## src/rtl/hs4_sync_rx.sv

```systemverilog
// 4-phase bundled-data receiver: synchronizes i_req into clk, completes the
// handshake with a registered o_ack, and queues each token in a small FIFO.
module hs4_sync_rx #(
  parameter int DATA_W      = 32,
  parameter int SYNC_STAGES = 2,
  parameter int DEPTH       = 4
) (
  input  logic                     clk,
  input  logic                     rst,
  input  logic                     i_req,
  output logic                     o_ack,
  input  logic [DATA_W-1:0]        i_data,
  output logic                     o_valid,
  input  logic                     i_ready,
  output logic [DATA_W-1:0]        o_data,
  output logic [$clog2(DEPTH):0]   o_count
);

  localparam int AW = $clog2(DEPTH);
  localparam int CW = AW + 1;
  localparam logic [CW-1:0] FULL = CW'(DEPTH);

  typedef enum logic {
    IDLE    = 1'b0,
    WAIT_LO = 1'b1
  } state_t;

  logic [SYNC_STAGES-1:0] sync_q, sync_d;
  state_t                 state_q, state_d;
  logic [AW-1:0]          wr_ptr_q, wr_ptr_d;
  logic [AW-1:0]          rd_ptr_q, rd_ptr_d;
  logic [CW-1:0]          count_q, count_d;
  logic [DATA_W-1:0]      mem_q [DEPTH];

  logic req_s;
  logic push;
  logic pop;

  // i_req is only ever observed through the last synchronizer flop
  always_comb begin
    sync_d = {sync_q[SYNC_STAGES-2:0], i_req};
  end

  assign req_s = sync_q[SYNC_STAGES-1];

  // Full test uses the registered count, so a same-edge pop never frees a slot early
  always_comb begin
    state_d = state_q;
    push    = 1'b0;
    case (state_q)
      IDLE: begin
        if (req_s && (count_q != FULL)) begin
          push    = 1'b1;
          state_d = WAIT_LO;
        end
      end
      WAIT_LO: begin
        if (!req_s) begin
          state_d = IDLE;
        end
      end
      default: begin
        state_d = IDLE;
      end
    endcase
  end

  assign pop = (count_q != '0) && i_ready;

  always_comb begin
    wr_ptr_d = wr_ptr_q;
    rd_ptr_d = rd_ptr_q;
    count_d  = count_q;
    if (push) begin
      wr_ptr_d = wr_ptr_q + AW'(1);
    end
    if (pop) begin
      rd_ptr_d = rd_ptr_q + AW'(1);
    end
    case ({push, pop})
      2'b10:   count_d = count_q + CW'(1);
      2'b01:   count_d = count_q - CW'(1);
      default: count_d = count_q;
    endcase
  end

  always_ff @(posedge clk) begin
    if (rst) begin
      sync_q   <= '0;
      state_q  <= IDLE;
      wr_ptr_q <= '0;
      rd_ptr_q <= '0;
      count_q  <= '0;
    end else begin
      sync_q   <= sync_d;
      state_q  <= state_d;
      wr_ptr_q <= wr_ptr_d;
      rd_ptr_q <= rd_ptr_d;
      count_q  <= count_d;
    end
  end

  // Storage is deliberately left out of reset
  always_ff @(posedge clk) begin
    if (push) begin
      mem_q[wr_ptr_q] <= i_data;
    end
  end

  assign o_ack   = (state_q == WAIT_LO);
  assign o_valid = (count_q != '0);
  assign o_data  = mem_q[rd_ptr_q];
  assign o_count = count_q;

endmodule
```

## config.mk

```make
export PLATFORM = asap7
export DESIGN_NAME = hs4_sync_rx
export DESIGN_NICKNAME = d
export VERILOG_FILES = /design/src/rtl/hs4_sync_rx.sv
export SDC_FILE = /design/constraint.sdc
export NUM_CORES = 1
export LEC_CHECK = 0
export BUFFER_PORTS_ARGS = -buffer_cell BUFx3_ASAP7_75t_R
export CELL_PAD_IN_SITES_DETAIL_PLACEMENT = 1
export CELL_PAD_IN_SITES_GLOBAL_PLACEMENT = 1
export CORE_MARGIN = 0.75
export CORE_UTILIZATION = 43
export CORNER = TC
export CTS_CLUSTER_DIAMETER = 8
export DETAILED_ROUTE_END_ITERATION = 10
export MAX_ROUTING_LAYER = M5
export PLACE_DENSITY = 0.78
export SLEW_MARGIN = 0
export SYNTH_ARGS = -nofsm -noshare
export SYNTH_HDL_FRONTEND = slang
export SYNTH_SLANG_ARGS = --single-unit
export TNS_END_PERCENT = 5
```

## constraint.sdc

```tcl
# times in ps, capacitances in fF
create_clock -name clk -period 220 [get_ports clk]
set_clock_uncertainty 5 [all_clocks]
set_input_delay 11 -clock clk [delete_from_list [all_inputs] [get_ports clk]]
set_output_delay 11 -clock clk [all_outputs]
set_load 10 [all_outputs]
```

After elaboration in Yosys (flattened, before gate mapping):

Memories as Yosys holds them, arrays and structs flattened. A register that Yosys moved wholly into a read port is not among the register bits.
Index checks and enable logic that the tools add are counted.

* bits in registers: 10
* bits in latches: 0
* RAM bits: 128
* bits in read-only memories: 0
* bits of input ports: 36
* output and inout port bits: 37
* word-level logic and storage cells: 27
* memories: 1

Memories
* mem_q: depth 4, bits a word 32, rd ports 1, clocked after memory_dff 1, wr ports 1, line 33 `logic [DATA_W-1:0] mem_q [DEPTH];`

* add/subtract/negate cells: 4
* multiply operators: 0
* divide/modulo/power cells: 0
* magnitude comparators: 0
* eq/ne operators: 3
* shift operators: 0
* muxes and demuxes: 9
* bitwise logic cells: 1
* reduce and logical (&&, ||, !) cells: 4

Operators by type and width (count)
* case mux 3 bit (2 select lines): 1
* two-way mux 1 bit: 5
* adder 2 x 1 -> 2 bit (second input constant): 2
* two-way mux 2 bit: 2
* adder 3 x 1 -> 3 bit (second input constant): 1
* inequality test 3 bit (second input constant): 1
* nonzero test 3 bit: 1
* subtractor 3 x 1 -> 3 bit (second input constant): 1
* == test 2 x 1 -> 1 bit (second input constant): 1
* == test 2 bit (second input constant): 1
* logical AND 1 bit: 2
* case mux 1 bit (2 select lines): 1
* nonzero test 2 bit: 1
* NOT 1 bit: 1

Depth between registers and ports, before layout:

Gate-level depths: netlist of run 1.

* depth in word-level cells: 6
* mapped depth: 7
* gate-level depth less buffers: 4

Least setup slack after synthesis of run 1:

OpenSTA, ideal clock, no wires.

* path kind: register to register
* start: register count_q[0] (netlist: o_count[0])
* end: memory mem_q[3][21]
* library setup time: 17.7 ps
* arrival time: 222.1 ps
* data required time: 197.3 ps
* path slack: -24.8 ps
* cell stages (with the launch flop): 8
* path buffers: 3
* clock period less this slack: 244.8 ps
* cell sequence: DFFHQNx1 -> NAND2x1 -> OA211x2 -> BUFx6f -> BUFx12f -> BUFx12f -> AND3x1 -> AO21x2

* word-level cells in the longest chain between the ends: 6

RTL lines
* start, declared: line 32 `logic [CW-1:0] count_q, count_d;`
* start signal, assigned: line 99 `count_q <= count_d;`
* inequality test 3 bit: line 52 `if (req_s && (count_q != FULL)) begin`
* logical AND 1 bit: line 52
* two-way mux 1 bit: line 52
* two-way mux 1 bit: line 50 `case (state_q)`
* two-way mux 1 bit: line 105 `if (push) begin`
* two-way mux 1 bit (implied by the code): line 106 `mem_q[wr_ptr_q] <= i_data;`
* end, declared: line 33

No other way between the ends.

==> impl_summary.md, run 1 <==
Synthesis
Each instance of the synthesized netlist takes up on average 0.129 um^2. Of the synthesized area, sequential elements account for 43.5%. The cell area that synthesis handed to floorplanning was 93.9 um^2. The leading area contributor after synthesis is DFFHQNx1_ASAP7_75t_R. In the post-synthesis netlist, the biggest area contributors are DFFHQNx1_ASAP7_75t_R (43%), AO21x1_ASAP7_75t_R (16%), AOI21x1_ASAP7_75t_R (8.2%). The most used flip-flop cell after synthesis is DFFHQNx1_ASAP7_75t_R. The number of warnings printed during yosys synthesis is 1.

Counting distinct cell types in the post-synthesis netlist gives 23. Synthesis handed over a netlist of 730 instances. Counting flops with an async set or reset pin after synthesis yields a share of 0%.

In the post-synthesis netlist, the cell with the most instances is AO21x1_ASAP7_75t_R. The share of Yosys cell area claimed by the top area cell type is 43.5%. Synthesis produced a netlist with a net count of 766.

Synthesis inferred 140 register bits. By count the netlist is led by AO21x1_ASAP7_75t_R (174), DFFHQNx1_ASAP7_75t_R (140), INVx1_ASAP7_75t_R (76), AND3x1_ASAP7_75t_R (67), AOI21x1_ASAP7_75t_R (66).

Min path
The type of the tightest min-delay check is in2reg.

Power
For this design the ratio of total power to cell area is 18800 nW/um^2. The leakage component of the power is 124 nW. The worst-case vdd ir drop is 0.00545 V.

Floorplan
From bottom edge to top edge, the die measures 16.3 um. Once the floorplan was initialized, standard cells occupied 43.7% of the core. In this run the standard cell core region covers 215 um^2. Row generation in the floorplan step produced 54 rows. The horizontal extent of the die is 16.3 um. The floorplan step defined a die boundary enclosing 265 um^2.

During I/O placement, the number of pins put on the boundary was 73.

Timing
The transition at the pin with the smallest max-transition slack is 95.3 ps. Of the available clock period, the critical path in the final layout requires 152%. The tightest hold path in the finished design has a slack of 7.27 ps. The final count of negative-setup-slack endpoints is 166. Setup repair after global routing could not meet its margin everywhere. The number of pins with negative max-slew slack in the final report is 0. Headroom to the max-slew limit came out at 70.2%.

The highest clock rate is 2.99 GHz. The smallest clock period supported by the final layout is computed as 335 ps. The number of endpoints with negative hold slack in the final report is 0. In the post-route analysis, the smallest setup slack over all paths is -115 ps.

Critical path
The required time of the critical path is 204 ps. STA puts the critical path data arrival time at 319 ps. The worst setup path category is reg2out. The maximum fanout count along the critical path is 52. The type of origin of the critical path is a flip-flop.

The worst setup path is captured at an output pin.

Route
The routed length per instance is 2.10 um. The detail route stage leaves a number of antenna-violating nets equal to 0. After the first detailed-routing iteration, the DRC count stood at 161. The final layout contains routed wiring with a total length of 2.25 mm. After detailed routing, the wire length on M2 is 826 um. The number of optimization iterations in the first detailed-route pass is 3. Summed over all nets, wire length on M3 after detailed routing comes to 1.21 mm.

The routed layout has 7280 vias. The M4 routed wirelength is 159 um. The routed via count divided by cell count is 6.80. The DRC violation count after routing is 0.

CTS
Counting every sink on the clock net gives 140. The clock passes through at most 2 buffers. TritonCTS created 17 clock buffers. TritonCTS built the clock tree. CTS built an H-tree with a depth of 4.

The number of setup buffers added after CTS is 0. The clock reaches the later pin of the worst-skew pair after 85 ps. The cell at the root of the clock tree is BUFx4_ASAP7_75t_R. Clock-pin slew was measured on the worst setup and hold paths at 15 ps.

Placement
The placed cell count is 901. The standard cell area after detailed placement is 103 um^2. The count of buffers from port buffering is 72. The detailed placement HPWL is 1.38 mm. The pre-CTS setup slack is -42.9 ps. Routability-driven placement finished with a final weighted congestion of 0.590.

Final layout
The final standard cell area without fillers is 121 um^2. In the final layout, the share of cells above drive strength 1 is 38.2%. The area used by multi-input combinational logic is 43.7 um^2. The final instance count without filler cells is 1071. After the last flow step, the layout net total stands at 987. Relative to the synthesized area, the layout overhead comes to 28.9%. Registers take 40.9 um^2. The number of inserted diodes is 0. After filler insertion, the fill cell instance count of the layout stands at 1531.

GRT
The wire length of the first global-routing pass is 3.62 mm. The total congestion overflow is 0. The maximum number of pins on one net before global-route repair is 53. The number of global-route vias before repair is 7401.

Global routing used 13.9% of the available tracks.

Run status
The flow ran to the end, but the final reports show violations. The final reports fail on negative setup slack.

Flow run
The max-cap check violation count is 0.
## flip-flops by register name (all words and copies together) (netlist names), named ones only
register and flops:
sync_q 2, rd_ptr_q 2, mem_q 128, o_ack 1, o_count 3, wr_ptr_q 2
## area by class of cell
cell class                 count  share of cell area, %
multi-input combinational    455                   36.1
sequential                   140                   33.8
timing repair buffer         261                   20.5
clock buffer                  28                   4.06
inverter                      76                   2.84
tap                          108                   2.60
clock inverter                 3                  0.181
## worst paths after layout
kind	start	endpoint	slack [ps]	depth (start not counted)
worst max register to register	sync_q[1]	mem_q[2][17]	-48	6
worst min-delay path	i_ready	o_count[0]	7	6
worst max-delay path	flip-flop	o_data[11]	-115	4
worst min register to register	sync_q[0]	sync_q[1]	48	1
## critical path, cell delays in order, from the launching register on
cell and delay, ps:
DFFHQNx3_ASAP7_75t_R 79, BUFx16f_ASAP7_75t_R 35, OA211x2_ASAP7_75t_R 48, AO21x1_ASAP7_75t_R 24
BUFx4f_ASAP7_75t_R 27
## routing by layer
| layer | part of all wire [%] | vias to the layer above | GRT usage [%] |
|---|---|---|---|
| M1 | - | 2919 | - |
| M5 | 2.2 | 0 | 2.48 |
| M2 | 37 | 3980 | 23.0 |
| M3 | 54 | 320 | 23.6 |
| M7 | 0 | - | - |
| M4 | 7.1 | 61 | 2.41 |
| M6 | 0 | 0 | - |
## cell families (layout without fill, tap and decap cells)
family                 Yosys count  in the layout  synth area share [%]
AO/OA/AOI/OAI                  299            299                  31.4
buffers and inverters          135            368                  10.1
flip-flops                     140            140                  43.5
AND/OR/NAND/NOR                153            153                  14.4
XOR/XNOR                         3              3                 0.513
## power by group
| group | leakage [nW] | total, mW | switching (mW) | internal, mW |
|---|---|---|---|---|
| logic | 85.5 | 0.581 | 0.306 | 0.275 |
| clock network | 7.31 | 0.738 | 0.290 | 0.448 |
| registers | 31.4 | 0.953 | 0.0546 | 0.898 |
| total | 124 | 2.27 | 0.651 | 1.62 |
## timing repair
| item | in CTS | in global routing |
|---|---|---|
| endpoints found under the setup margin | 168 | 171 |
| endpoints found under the hold margin | 140 | 2 |
| hold buffers | 138 | 1 |
| gates resized for setup | 23 | 59 |
| pin swaps | 5 | 16 |
## cell usage in the layout (no fill, tap or decap)
master,Yosys,layout
BUFx12f_ASAP7_75t_R,9,3
AO21x1_ASAP7_75t_R,174,174
BUFx4_ASAP7_75t_R,0,1
OA211x2_ASAP7_75t_R,34,34
XNOR2x2_ASAP7_75t_R,1,1
BUFx16f_ASAP7_75t_R,0,1
NAND2x1_ASAP7_75t_R,34,33
DFFHQNx1_ASAP7_75t_R,140,139
BUFx3_ASAP7_75t_R,7,60
AND4x1_ASAP7_75t_R,2,2
BUFx4f_ASAP7_75t_R,0,14
AND2x2_ASAP7_75t_R,8,7
INVx4_ASAP7_75t_R,0,1
DFFHQNx3_ASAP7_75t_R,0,1
OR3x1_ASAP7_75t_R,5,5
OAI21x1_ASAP7_75t_R,2,2
INVx1_ASAP7_75t_R,76,72
NAND2x2_ASAP7_75t_R,2,3
INVx2_ASAP7_75t_R,0,1
AND3x1_ASAP7_75t_R,67,67
OA21x2_ASAP7_75t_R,2,2
XOR2x2_ASAP7_75t_R,2,2
AOI21x1_ASAP7_75t_R,66,66
BUFx6f_ASAP7_75t_R,1,47
INVx3_ASAP7_75t_R,0,5
BUFx2_ASAP7_75t_R,42,141
BUFx10_ASAP7_75t_R,0,22
OA22x2_ASAP7_75t_R,1,1
OR4x1_ASAP7_75t_R,1,1
NOR2x1_ASAP7_75t_R,34,34
AO21x2_ASAP7_75t_R,20,20
AND2x4_ASAP7_75t_R,0,1
## stage by stage
stage / util (%) / power [mW] / TNS [ps]
after floorplan: - / 1.36 / -2903
after global placement: 48.0 / 1.46 / -3471
after detailed placement: 48.0 / 1.47 / -4197
after CTS: 55.4 / 2.24 / -7063
after global routing: 56.3 / 2.33 / -8581
final: 56.3 / 2.27 / -7532
No activity file was read; power rests on OpenSTA's default activity.
==> run 2, diff against run 1 <==
Settings changed: CORE_MARGIN 0.75 to default.
==> run 2 against run 1 <==
The flow still finishes with violations (negative setup slack). Flip-flop and latch count unchanged. Largest cell class unchanged. Count of clock-buffer cells in the layout down 1. Non-clock buffer count rose by 9. Routed wire length grew 7.3%. Critical path type unchanged. Largest power group unchanged.
==> impl_summary.md, run 2 (same netlist as run 1, synthesis figures left out) <==
Route
The remaining antenna violation count after routing is 0 (unchanged). The number of optimization iterations in the first detailed-route pass is 4 (+1). The number of design-rule violations left by the first detailed-router iteration is 158 (-1.9%). The DRC violation count after routing was 0 (unchanged). The total wirelength of the detailed-routed design is 2.41 mm (+7.3%). The number of vias in the routed layout is 7568 (+4.0%). The routed via count divided by cell count is 7.01 (+3.2%).

The routed length per instance is 2.23 um (+6.6%).

CTS
The source-to-sink clock delay at the later pin of the worst-skew pair is 87 ps (+2 ps). The total clock buffers created by CTS came to 17 (unchanged). The clock transition time at the flip-flop clock pins of the worst setup and hold paths was 15 ps (about the same).

The clock sink total is 140 (unchanged). The maximum buffer depth of the clock tree is 2 (unchanged). The deepest level of the CTS H-tree came to 4 (unchanged). The TritonCTS clock tree is done. The cell at the root of the clock tree is BUFx4_ASAP7_75t_R.

Critical path
The combined buffer and inverter count along the critical path is 3 (+1). STA classifies the critical path endpoint as an output pin. The worst-case reg-to-reg path depth came to 6 (unchanged). The worst setup path category is reg2out.

The highest-delay cell along the critical path is DFFHQNx3_ASAP7_75t_R. The maximum fanout count along the critical path came to 20 (-62%). The required time of the critical path was 204 ps (about the same).

The flop-to-flop setup slack came to -53 ps (-5 ps). The arrival time at the worst endpoint was 312 ps (-7 ps). The worst register-to-register path ends at mem_q[1][18]. STA classifies the critical path startpoint as a flip-flop. The worst register-to-register path begins at sync_q[1]. The gate family responsible for the most delay along the worst path is buffers and inverters. The signal on the critical path passes through BUFx12f > BUFx10 > OA211x2 > AO21x1 > BUFx6f. The largest stage delay on the critical path is 74 ps (-5 ps).

Timing
The worst slack on hold paths is 4.40 ps (-2.87 ps). The post-route minimum period is 328 ps (-6.57 ps). The worst path setup slack after routing came to -108 ps (+6.57 ps). The highest clock rate is 3.05 GHz (+2.0%).

The final count of negative-setup-slack endpoints was 167 (+0.60%). The number of pins with negative max-slew slack in the final report was 0 (unchanged). Setup repair after global routing could not meet its margin everywhere.

The worst slew margin relative to its limit was 70.3% (+0.092 points). The transition at the pin with the smallest max-transition slack is 95.1 ps (-0.294 ps). The number of endpoints with negative hold slack in the final report is 0 (unchanged).

The post-route clock period utilization was 149% (-3.0 points).

Min path
The worst hold path cell count is 6 (unchanged). The path class of the tightest hold or removal check is in2reg. The launch point of the worst hold path is i_ready. For hold timing, the worst endpoint is o_count[0].

Final layout
The register with the most flip-flops is mem_q. The most common library cell in the layout ignoring fill and taps is AO21x1_ASAP7_75t_R. The flip-flop count of the largest register after layout is 128 (unchanged). The number of nets in the final layout is 996 (+0.91%). The area growth from synthesis to layout is 31.7%. The filler cell count is 1524 (-0.46%). The footprint of the flip-flops and latches came to 40.9 um^2 (unchanged). Leaving out fill and tap cells, the most frequent cells in the layout are AO21x1_ASAP7_75t_R (174), BUFx2_ASAP7_75t_R (144), DFFHQNx1_ASAP7_75t_R (139). The area used by multi-input combinational logic was 43.6 um^2 (-0.13%).

The fraction of final layout cells with drive strength greater than 1 is 38.7% (+0.51 points). The final instance count without filler cells is 1079 (+0.75%). The number of inserted diodes is 0 (unchanged).

Placement
The detailed placement HPWL came to 1.38 mm (-0.14%). The placed cell count is 900 (-0.11%). The final weighted congestion in routability-driven placement is 0.561 (-5.0%).

The count of buffers from port buffering was 72 (unchanged).

GRT
The overall fraction of global-route tracks in use is 13.7% (-0.19 points). The M2 demand-to-capacity share in global routing was 21.8% (-1.2 points). The wire length of the first global-routing pass was 3.83 mm (+5.8%). The most used routing layer is M3.

The total congestion overflow is 0 (unchanged). The maximum number of pins on one net before global-route repair came to 39 (-26%). The number of global-route vias before repair is 7760 (+4.9%). The global-route track usage on M3 is 23.8% (+0.21 points). The M4 track demand over resource came to 2.66% (+0.25 points).

Power
The switching fraction of total power is 28.3% (-0.34 points). The power density over the cells is 18700 nW/um^2 (-0.21%). The worst-case vdd ir drop is 0.00570 V (+4.5%).

The leakage component of the power is 132 nW (+6.1%). The total power is 2.32 mW (+2.0%). The combinational share of power is 25.6% (about the same).

The cell-internal power is 1.66 mW (+2.4%). The switching power total is 0.656 mW (+0.73%). The clock group share of total power is 33.3% (+0.8 points). The register share of total power is 41.1% (-0.8 points).

Floorplan
The initial core utilization is 43.7% (unchanged). The core footprint is 215 um^2 (unchanged). The number of top-level pins is 73 (unchanged). The overall die height is 16.8 um (+3.1%).

The number of cell rows is 54 (unchanged). The die area is 281 um^2 (+6.2%). The horizontal extent of the die is 16.8 um (+3.1%).

Flow run
The max-cap check violation count is 0 (unchanged).

Run status
The final reports fail on negative setup slack. The run finished, with violations left.
run 2: cell types whose count changed in the layout (fill, tap and decap cells not counted), sizes merged:
cell	delta
BUF	+8
run 2: how the worst max path moves through the flow:
stage / slack (ps) / startpoint / cells past startpoint / to
4_1_cts: -105 / flip-flop / 5 / o_data[31]
5_1_grt: -118 / flip-flop / 6 / o_data[31]
3_3_place_gp: -39 / sync_q[1] / 6 / mem_q[2][12]
6_report: -108 / flip-flop / 5 / o_data[0]
3_5_place_dp: -41 / sync_q[1] / 6 / mem_q[2][12]
2_1_floorplan: -25 / o_count[0] / 7 / mem_q[3][21]
run 2: worst min-delay path: stages:
cell,delay (ps)
BUFx2_ASAP7_75t_R,14
BUFx3_ASAP7_75t_R,15
BUFx2_ASAP7_75t_R,19
XOR2x2_ASAP7_75t_R,29
OAI21x1_ASAP7_75t_R,12
AOI21x1_ASAP7_75t_R,10
run 2: what timing repair did:
| item | CTS | global route |
|---|---|---|
| pin swaps | 0 | 2 |
| setup buffers | 2 | 0 |
| resized for setup | 88 | 4 |
| endpoints found under the setup margin | 168 | 171 |
| gates cloned | 5 | 2 |
| hold buffers | 139 | 1 |
| hold endpoints to repair | 140 | 1 |
run 2: area by class of cell:
type / count / area share, %
clock buffers: 27 / 4.14
clock inverters: 3 / 0.177
inverters: 76 / 2.79
multi-input cells: 455 / 35.3
flip-flops and latches: 140 / 33.0
well taps: 108 / 2.55
repair buffers: 270 / 22.0
run 2: routing by layer:
layer | up-vias | routed length, um
M3 | 349 | 1300
M7 | - | 0
M6 | 0 | 0
M1 | 2936 | -
M4 | 60 | 170
M2 | 4223 | 886
M5 | 0 | 53
run 2: power by group through the flow:
| stage | logic (mW) | registers (mW) | clock network [mW] |
|---|---|---|---|
| floorplan | 0.395 | 0.970 | 0 |
| CTS | 0.589 | 0.952 | 0.774 |
| global route | 0.613 | 0.956 | 0.797 |
| detailed placement | 0.499 | 0.975 | 0 |
| finish | 0.592 | 0.952 | 0.772 |
| global placement | 0.492 | 0.973 | 0 |
run 2: through the flow:
step | cell area [um^2] | utilization (%) | setup TNS (ps) | worst slack, ps
after floorplan | 93.9 | - | -2903 | -24.8
after global placement | 103 | 48.1 | -3534 | -38.8
after detailed placement | 103 | 48.1 | -3965 | -41.3
after CTS | 123 | 57.2 | -6718 | -105
after global routing | 124 | 57.5 | -8782 | -118
final | 124 | 57.5 | -7417 | -108
